### src/rtl/tinytpu_pkg.sv
// Shared types and width helpers for the tinytpu sequencer.
// State encoding plus functions that derive accumulator and counter widths.
package tinytpu_pkg;

  typedef enum logic [2:0] {
    ST_IDLE,
    ST_LOAD,
    ST_CLR,
    ST_FEED,
    ST_WAIT,
    ST_TX
  } state_t;

  localparam int DEF_D_W = 8;
  localparam int DEF_N   = 2;

  // Room for N products of two D_W-bit operands without overflow.
  function automatic int acc_width(input int d_w, input int n);
    return 2 * d_w + $clog2(n);
  endfunction

  // Width of a counter that runs 0..span-1.
  function automatic int cnt_width(input int span);
    return (span < 2) ? 1 : $clog2(span);
  endfunction

  function automatic int bit_cnt_width(input int d_w, input int n);
    return cnt_width(n * n * d_w);
  endfunction

  function automatic int feed_cnt_width(input int n);
    return cnt_width(3 * n - 2);
  endfunction

  function automatic int tx_cnt_width(input int acc_w, input int n);
    return cnt_width(n * n * acc_w);
  endfunction

endpackage

### src/rtl/tinytpu_skew_feeder.sv
// Skewed operand select: row i carries X[i][t-i], column j carries Y[t-j][j],
// zero outside the diagonal band.
module tinytpu_skew_feeder
  import tinytpu_pkg::*;
#(
  parameter int D_W = DEF_D_W,
  parameter int N   = DEF_N,
  parameter int T_W = feed_cnt_width(DEF_N)
) (
  input  logic [T_W-1:0]       t,
  input  logic [N*N*D_W-1:0]   x_buf,
  input  logic [N*N*D_W-1:0]   y_buf,
  output logic [N*D_W-1:0]     x_row,
  output logic [N*D_W-1:0]     y_col
);

  always_comb begin
    x_row = '0;
    y_col = '0;
    for (int i = 0; i < N; i++) begin
      for (int k = 0; k < N; k++) begin
        if (int'(t) == i + k) begin
          x_row[i*D_W +: D_W] = x_buf[(i*N+k)*D_W +: D_W];
          y_col[i*D_W +: D_W] = y_buf[(k*N+i)*D_W +: D_W];
        end
      end
    end
  end

endmodule

### src/rtl/tinytpu_seq_ctrl.sv
// Sequencer for the tinytpu systolic MAC array: serial operand load, array
// clear, skewed feed, result capture and bit-serial result transmit.
module tinytpu_seq_ctrl
  import tinytpu_pkg::*;
#(
  parameter int D_W   = DEF_D_W,
  parameter int N     = DEF_N,
  parameter int ACC_W = acc_width(D_W, N)
) (
  input  logic                   clk,
  input  logic                   rst,
  input  logic                   data_in_x,
  input  logic                   data_in_y,
  input  logic                   load_en,
  input  logic                   init,
  output logic [N*D_W-1:0]       arr_x,
  output logic [N*D_W-1:0]       arr_y,
  output logic                   arr_valid,
  output logic                   arr_clr,
  input  logic [N*N*ACC_W-1:0]   arr_z,
  output logic                   data_out_z,
  output logic                   tx_ready,
  output logic                   busy
);

  localparam int TOT_IN   = N * N * D_W;
  localparam int TOT_Z    = N * N * ACC_W;
  localparam int FEED_LEN = 3 * N - 2;
  localparam int BIT_W    = bit_cnt_width(D_W, N);
  localparam int FEED_W   = feed_cnt_width(N);
  localparam int TXC_W    = tx_cnt_width(ACC_W, N);

  state_t state, state_nxt;

  logic [BIT_W-1:0]  bit_cnt;
  logic [FEED_W-1:0] feed_cnt;
  logic [TXC_W-1:0]  tx_cnt;
  logic [TOT_IN-1:0] x_buf, y_buf;
  logic [TOT_Z-1:0]  tx_sr, tx_sr_nxt;
  logic [FEED_W-1:0] t_nxt;
  logic [N*D_W-1:0]  feed_x, feed_y;
  logic              last_bit, last_feed, last_tx;

  logic [N*D_W-1:0]  arr_x_nxt, arr_y_nxt;
  logic              arr_valid_nxt, arr_clr_nxt, data_out_z_nxt, tx_ready_nxt, busy_nxt;

  assign last_bit  = (bit_cnt == BIT_W'(TOT_IN - 1));
  assign last_feed = (feed_cnt == FEED_W'(FEED_LEN - 1));
  assign last_tx   = (tx_cnt == TXC_W'(TOT_Z - 1));

  always_ff @(posedge clk or posedge rst) begin
    if (rst) state <= ST_IDLE;
    else     state <= state_nxt;
  end

  always_comb begin
    state_nxt = state;
    if (init) begin
      state_nxt = ST_LOAD;
    end else begin
      case (state)
        ST_IDLE: state_nxt = ST_IDLE;
        ST_LOAD: if (load_en && last_bit) state_nxt = ST_CLR;
        ST_CLR:  state_nxt = ST_FEED;
        ST_FEED: if (last_feed) state_nxt = ST_WAIT;
        ST_WAIT: state_nxt = ST_TX;
        ST_TX:   if (last_tx) state_nxt = ST_IDLE;
        default: state_nxt = ST_IDLE;
      endcase
    end
  end

  always_ff @(posedge clk or posedge rst) begin
    if (rst) begin
      bit_cnt  <= '0;
      feed_cnt <= '0;
      tx_cnt   <= '0;
    end else if (init) begin
      bit_cnt  <= '0;
      feed_cnt <= '0;
      tx_cnt   <= '0;
    end else begin
      if (state == ST_LOAD && load_en) bit_cnt <= last_bit ? '0 : bit_cnt + BIT_W'(1);
      if (state == ST_FEED) feed_cnt <= last_feed ? '0 : feed_cnt + FEED_W'(1);
      if (state == ST_TX) tx_cnt <= last_tx ? '0 : tx_cnt + TXC_W'(1);
    end
  end

  // Bits enter at the top so the first bit received ends up at bit 0.
  always_ff @(posedge clk) begin
    if (init) begin
      x_buf <= '0;
      y_buf <= '0;
    end else if (state == ST_LOAD && load_en) begin
      x_buf <= {data_in_x, x_buf[TOT_IN-1:1]};
      y_buf <= {data_in_y, y_buf[TOT_IN-1:1]};
    end
  end

  assign tx_sr_nxt = (state == ST_WAIT) ? arr_z : (tx_sr >> 1);

  always_ff @(posedge clk) begin
    if (state == ST_WAIT || state == ST_TX) tx_sr <= tx_sr_nxt;
  end

  // Outputs are registered, so the feeder looks at the t of the coming cycle.
  assign t_nxt = (state == ST_FEED) ? feed_cnt + FEED_W'(1) : '0;

  tinytpu_skew_feeder #(
    .D_W (D_W),
    .N   (N),
    .T_W (FEED_W)
  ) u_skew_feeder (
    .t     (t_nxt),
    .x_buf (x_buf),
    .y_buf (y_buf),
    .x_row (feed_x),
    .y_col (feed_y)
  );

  always_comb begin
    arr_x_nxt      = '0;
    arr_y_nxt      = '0;
    arr_valid_nxt  = 1'b0;
    arr_clr_nxt    = 1'b0;
    data_out_z_nxt = 1'b0;
    tx_ready_nxt   = 1'b0;
    busy_nxt       = (state_nxt != ST_IDLE);
    case (state_nxt)
      ST_CLR:  arr_clr_nxt = 1'b1;
      ST_FEED: begin
        arr_valid_nxt = 1'b1;
        arr_x_nxt     = feed_x;
        arr_y_nxt     = feed_y;
      end
      ST_TX: begin
        tx_ready_nxt   = 1'b1;
        data_out_z_nxt = tx_sr_nxt[0];
      end
      default: ;
    endcase
  end

  always_ff @(posedge clk or posedge rst) begin
    if (rst) begin
      arr_x      <= '0;
      arr_y      <= '0;
      arr_valid  <= 1'b0;
      arr_clr    <= 1'b0;
      data_out_z <= 1'b0;
      tx_ready   <= 1'b0;
      busy       <= 1'b0;
    end else begin
      arr_x      <= arr_x_nxt;
      arr_y      <= arr_y_nxt;
      arr_valid  <= arr_valid_nxt;
      arr_clr    <= arr_clr_nxt;
      data_out_z <= data_out_z_nxt;
      tx_ready   <= tx_ready_nxt;
      busy       <= busy_nxt;
    end
  end

endmodule

### config.mk
export PLATFORM = asap7
export DESIGN_NAME = tinytpu_seq_ctrl
export DESIGN_NICKNAME = d
export VERILOG_FILES = /design/src/rtl/tinytpu_pkg.sv /design/src/rtl/tinytpu_skew_feeder.sv /design/src/rtl/tinytpu_seq_ctrl.sv
export SDC_FILE = /design/constraint.sdc
export NUM_CORES = 1
export LEC_CHECK = 0
export BUFFER_PORTS_ARGS = -buffer_cell BUFx2_ASAP7_75t_R
export CORE_ASPECT_RATIO = 0.8
export CORE_MARGIN = 3
export CORE_UTILIZATION = 63
export CORNER = TC
export DETAILED_ROUTE_END_ITERATION = 12
export PLACE_DENSITY = 0.87
export SETUP_SLACK_MARGIN = 30.0
export SYNTH_ARGS = -nofsm -noshare
export SYNTH_HDL_FRONTEND = slang
export SYNTH_SLANG_ARGS = --single-unit
export TNS_END_PERCENT = 10
### constraint.sdc
# times in ps, capacitances in fF
create_clock -name clk -period 400 [get_ports clk]
set_clock_uncertainty 15 [all_clocks]
set_input_delay 60 -clock clk [delete_from_list [all_inputs] [get_ports clk]]
set_output_delay 60 -clock clk [all_outputs]
set_load 2 [all_outputs]
### Word-level counts from Yosys, hierarchy flattened

Index checks and enable logic that the tools add are counted.

| operators by class | value |
|---|---|
| $add $sub $neg | 3 |
| eq/ne operators | 13 |
| mux-type cells | 30 |
| reductions and logical operators | 8 |

Operators with widths:

| operator | number |
|---|---|
| 67-bit 2-to-1 mux | 1 |
| 8-bit 2-to-1 mux | 8 |
| 16-bit 2-to-1 mux | 2 |
| 7-bit 2-to-1 mux | 3 |
| 5-bit 2-to-1 mux | 3 |
| 3-bit one-hot mux with 5 select lines | 1 |
| 3-bit by 2-bit == test with 1-bit output, second input constant | 4 |
| 3-bit 2-to-1 mux | 4 |
| 3-bit == test, second input constant | 3 |
| 2-bit 2-to-1 mux | 4 |
| 7-bit by 1-bit adder with 7-bit output, second input constant | 1 |
| 7-bit == test, second input constant | 1 |
| 2-bit == test, second input constant | 3 |
| 2-bit nonzero test | 3 |
| 5-bit by 1-bit adder with 5-bit output, second input constant | 1 |
| 5-bit == test, second input constant | 1 |
| 1-bit 2-to-1 mux | 4 |
| 3-bit by 1-bit == test with 1-bit output, second input constant | 1 |
| 3-bit nonzero test | 1 |
| 2-bit by 1-bit adder with 2-bit output, second input constant | 1 |
| 1-bit logical AND | 2 |
| 2-bit logical NOT | 1 |
| 1-bit logical OR | 1 |

| storage, ports and cells | value |
|---|---|
| bits in registers | 186 |
| input port bits | 74 |
| output and inout port bits | 37 |
| word-level logic and storage cells | 69 |

### Depth between registers and ports, before layout

| depth | value |
|---|---|
| word-level depth | 7 |
| depth in mapped cells | 7 |
| gate-level depth less buffers | 4 |

### By module

Synthesis repeated with hierarchy kept, for this count alone.

| unflattened totals | value |
|---|---|
| cell total of the unflattened synthesis | 858 |
| area total of the unflattened synthesis | 119.746 µm² |

By module, submodules not included:

| module | instances | cells an instance | area an instance (µm²) | seq. area each (µm²) |
|---|---|---|---|---|
| tinytpu_seq_ctrl | 1 | 785 | 112.412 | 58.670 |
| tinytpu_skew_feeder | 1 | 73 | 7.334 | 0.000 |

### Worst setup path after synthesis

No wires, ideal clock.

| timing path | value |
|---|---|
| kind | reg-to-reg |
| from | register state[0] |
| to | register arr_x[13] |
| library setup time | 18.9 ps |
| arrival time | 233.7 ps |
| data required time | 366.1 ps |
| path slack | 132.4 ps |
| cell stages (with the launch flop) | 6 |
| buffers on the path | 2 |
| clock period less this slack | 267.6 ps |
| path through | DFFASRHQNx1 BUFx3 OR4x2 BUFx3 OA22x2 NOR2x2 |

| on the way | value |
|---|---|
| cells in the longest elaborated chain, start to end | 6 |
| elaborated cells on any way between the ends | 17 |
| classes of those cells | eq/ne (8); mux (9) |

RTL lines:

| item | RTL line | source |
|---|---|---|
| from (decl) | tinytpu_seq_ctrl.sv:33 | `state_t state, state_nxt;` |
| from (signal assigned) | tinytpu_seq_ctrl.sv:53 | `else state <= state_nxt;` |
| branches (longest 5 deep; another with 3-bit one-hot mux with 5 select lines) | n/a |  |
| 16-bit 2-to-1 mux (*) | tinytpu_seq_ctrl.sv:129 | `case (state_nxt)` |
| named net arr_x_nxt[13] | tinytpu_seq_ctrl.sv:44 | `logic [N*D_W-1:0] arr_x_nxt, arr_y_nxt;` |
| to (signal assigned) | tinytpu_seq_ctrl.sv:154 | `arr_x <= arr_x_nxt;` |
| to (decl) | tinytpu_seq_ctrl.sv:16 | `output logic [N*D_W-1:0] arr_x,` |

Mark *: on every way through the listed nets, which the timed path passes.
A chain may end at the register's enable or synchronous reset.

### Worst setup path in the final report

| timing path | value |
|---|---|
| from | register state[0] |
| to | register tx_sr[64] |

| on the way | value |
|---|---|
| cells in the longest elaborated chain, start to end | 2 |
| elaborated cells on any way between the ends | 4 |
| classes of those cells | eq/ne (2); mux (1); reduce/logical (1) |

RTL lines:

| item | RTL line | source |
|---|---|---|
| 3-bit == test, on equally long branches | tinytpu_seq_ctrl.sv:100, tinytpu_seq_ctrl.sv:103 |  |
| 67-bit 2-to-1 mux or 1-bit logical OR (tied branches) | tinytpu_seq_ctrl.sv:100, tinytpu_seq_ctrl.sv:103 |  |
| to (signal assigned) | tinytpu_seq_ctrl.sv:103 | `if (state == ST_WAIT \|\| state == ST_TX) tx_sr <= tx_sr_nxt;` |
| to (decl) | tinytpu_seq_ctrl.sv:39 | `logic [TOT_Z-1:0] tx_sr, tx_sr_nxt;` |

Parallel ways exist; a longest one is shown, timed or not.

==> implementation parameters <==
Parameter                              Value

Power
  VDD IR-drop max    0.00543 V
  Design Power    approximately 1100 uW
  Leakage component of the power    between 0.1 and 0.15 uW
  Power density of the placed cells    7650 nW/um2

STA
  Worst max-slew margin expressed relative to the limit    0.245
  RSZ-0062 raised after global routing    false
  Share of the clock period used by the worst path after layout    0.855
  Slew of the pin with the lowest slew margin    around 240 ps
  Final Max Slew Viols    0
  Fin Setup TNS    0 ps
  Final Hold Viols    0
  Shortest period the worst path allows    roughly 340 ps
  Number of endpoints failing setup at the final stage    0
  Achievable clock frequency    2920 MHz

Clocking
  Clock Sink Count    185
  Number of buffers inserted for hold repair after clock tree synthesis    55
  Post-CTS setup-driven buffer insertion count    0
  Number of buffers added by the clock tree synthesis step    17
  Source-to-sink clock delay at the later pin of the worst-skew pair    roughly 84 ps
  Maximum clock insertion buffer count    2
  Clock H-tree levels    4
  CTS tree    done
  Cell chosen for the clock root    BUFx4_ASAP7_75t_R
  Post-CTS clock slew at the launch and capture registers of the worst setup and hold paths    17 ps
  Resize count post-CTS    0

Worst setup path
  Peak fanout along the critical path    75
  Sum of buffers and inverters on the critical path    2
  Worst path top cell family by delay    flip-flops
  Crit path max-delay cell type    DFFASRHQNx1_ASAP7_75t_R
  Crit. End Element    register
  Depth of the most critical reg-to-reg path    5
  Path length in cells of the critical path    5
  Arrival time at the worst endpoint    396 ps
  Biggest cell delay along the critical path    98 ps
  Required time at the worst-slack endpoint    between 400 and 500 ps
  Worst path cell trace    BUFx3 > BUFx6f > NAND2x1 > OA211x2 > AOI21x1
  Worst Path Class, Setup    reg -> reg
  Kind of launch point of the worst setup path    register

Floorplan
  Die Outline Area    394 um2
  Number of top-level pins    111
  Placeable core region    183 um2
  Die boundary width    21.5 um
  Die Span Y    18.4 um
  Floorplan row count    44
  Starting density of the core    0.659

GRT
  Vias in the first global route    7080
  Pin count of the biggest net entering global routing    79
  GRT Total Usage    0.0672
  Global-route congestion overflow total    0
  Global-route wire length before repair    3520 um

Hold path
  Hold Path Depth    4
  Worst min-delay path class    in -> reg

Synth
  Count of synthesis-stage warnings from yosys    1
  Most used flip-flop cell after synthesis    DFFHQNx1_ASAP7_75t_R
  Leading post-synthesis cells by cell area    DFFHQNx1_ASAP7_75t_R, DFFASRHQNx1_ASAP7_75t_R, OA211x2_ASAP7_75t_R
  FFs w/ async S/R, synth    0.292
  Post-synthesis average cell area    0.150 um2
  Synthesized cell area    121 um2
  Seq cells post-synth    185
  Gate count of the mapped netlist    about 800
  Fraction of synthesized cell area taken by the top area cell type    0.317
  Unique cell type count in the Yosys netlist    34
  Sequential cell area fraction in the yosys report    0.487
  Largest area contributor in the netlist    DFFHQNx1_ASAP7_75t_R

Cells and area
  Count of nets after finishing    between 1000 and 1500
  # diodes    0
  Most common cell after layout, fill and taps aside    BUFx2_ASAP7_75t_R
  Footprint of the multi-input gates    52.1 um2
  Final standard cell area without fillers    140 um2
  Layout overhead on the synthesized area    16.2%
  Most frequent cells in the layout    BUFx2_ASAP7_75t_R, NAND2x1_ASAP7_75t_R, OA211x2_ASAP7_75t_R
  Proportion of layout cells with a drive suffix above 1    0.435
  Fillers    790
  Final standard cell utilization of the core    0.766
  Sequential standard cell area    58.7 um2

Route
  Count of antenna-violating nets left after detailed routing    0
  Routed wirelength normalized by instance count    about 2.1 um
  Drt total wl    2300 um
  Total number of vias    7831
  Via density per instance    7.08
  Number of search-and-repair iterations in the first detailed-routing pass    4
  DRT iter0 DRCs    313
  DRC violations left    0

Place
  Count of buffers inserted at the top-level ports    110
  Post-detailed-placement half-perimeter wirelength    1530 um
  Placement-stage cell area    129 um2
  Final weighted congestion in routability-driven placement    0.533

Run status
  Result of the run    completed

Flow run
  Number of max-cap violations    0
## worst reg2reg max path: cells and delay by family, from the launching register on
family                 cells  stage delay, ps
buffers and inverters      2              71
flip-flops                 1              98
AO/OA/AOI/OAI              2              62
AND/OR/NAND/NOR            1              81
## worst paths after layout
path	from	endpoint	slack [ps]
setup / recovery	state[0]$_DFF_PP0_	tx_sr[64]$_DFFE_PP_	58
setup reg to reg	state[0]$_DFF_PP0_	tx_sr[64]$_DFFE_PP_	58
hold / removal	arr_z[1]	tx_sr[1]$_DFFE_PP_	2
min in group asynchronous	rst	tx_cnt[4]$_DFFE_PP0P_	14
hold reg to reg	tx_sr[24]$_DFFE_PP_	tx_sr[24]$_DFFE_PP_	36
max in group asynchronous	rst	arr_y[15]$_DFF_PP0_	301
## layout make-up
type | count | share of cell area
multi-input cells | 471 | 0.372
repair buffers | 195 | 0.106
flip-flops and latches | 185 | 0.419
well taps | 88 | 0.0183
clock inverters | 6 | 0.00395
clock buffers | 26 | 0.0387
inverters | 81 | 0.0257
tie cells | 54 | 0.0169
## synthesized netlist by cell type (3+ instances only)
cell                       n
XOR2x2_ASAP7_75t_R         3
OA21x2_ASAP7_75t_R         3
NOR2x2_ASAP7_75t_R        29
BUFx12f_ASAP7_75t_R        3
OR5x1_ASAP7_75t_R          4
BUFx2_ASAP7_75t_R         38
OR3x1_ASAP7_75t_R          6
DFFHQNx1_ASAP7_75t_R     131
BUFx6f_ASAP7_75t_R         7
OA211x2_ASAP7_75t_R      134
OR4x1_ASAP7_75t_R          8
NAND2x1_ASAP7_75t_R      137
AND2x2_ASAP7_75t_R         5
NOR2x1_ASAP7_75t_R         7
DFFASRHQNx1_ASAP7_75t_R   54
INVx2_ASAP7_75t_R          3
BUFx3_ASAP7_75t_R         18
OA22x2_ASAP7_75t_R        32
INVx1_ASAP7_75t_R         78
AO21x1_ASAP7_75t_R         3
OAI21x1_ASAP7_75t_R        7
AOI21x1_ASAP7_75t_R       69
AND3x1_ASAP7_75t_R         9
## kinds of logic after synthesis
logic type	count (synthesis)	synth area share
AND/OR/NAND/NOR	215	0.175
flip-flops	185	0.487
other	1	0.000363
AO/OA/AOI/OAI	251	0.250
XOR/XNOR	5	0.00665
buffers and inverters	147	0.0808
## power breakdown
| group | switching (uW) | internal [uW] | total [uW] |
|---|---|---|---|
| Sequential | 11.1 | 490 | 501 |
| Combinational | 38.7 | 40.8 | 79.6 |
| Clock | 202 | 290 | 492 |
## metal layers
metal  vias up  track usage  routed length, um
M7           -            0                  0
M6           0            0                  0
M5           0       0.0150                 68
M4          64       0.0299                245
M3         431        0.121               1050
M2        4238        0.163                935
M1        3098            -                  -
## sequential cells by signal, indices dropped and copies added, names as in the netlist
register	flops
arr_x	16
arr_valid	1
bit_cnt	5
x_buf	32
state	3
arr_clr	1
tx_cnt	7
arr_y	16
feed_cnt	2
busy	1
tx_sr	67
y_buf	32
tx_ready	1
data_out_z	1
## per-stage QoR
step | hold slack (ps) | setup WS, ps | instances
after floorplan | 35.2 | 132 | 857
after global placement | 36.2 | 70.9 | 1004
after detailed placement | 36.7 | 64.7 | 1004
after CTS | 0.0508 | 63.8 | 1091
after global routing | 0.421 | 53.5 | 1106
final | 2.43 | 58.0 | 1106
Power figures use the tool's default switching activity.
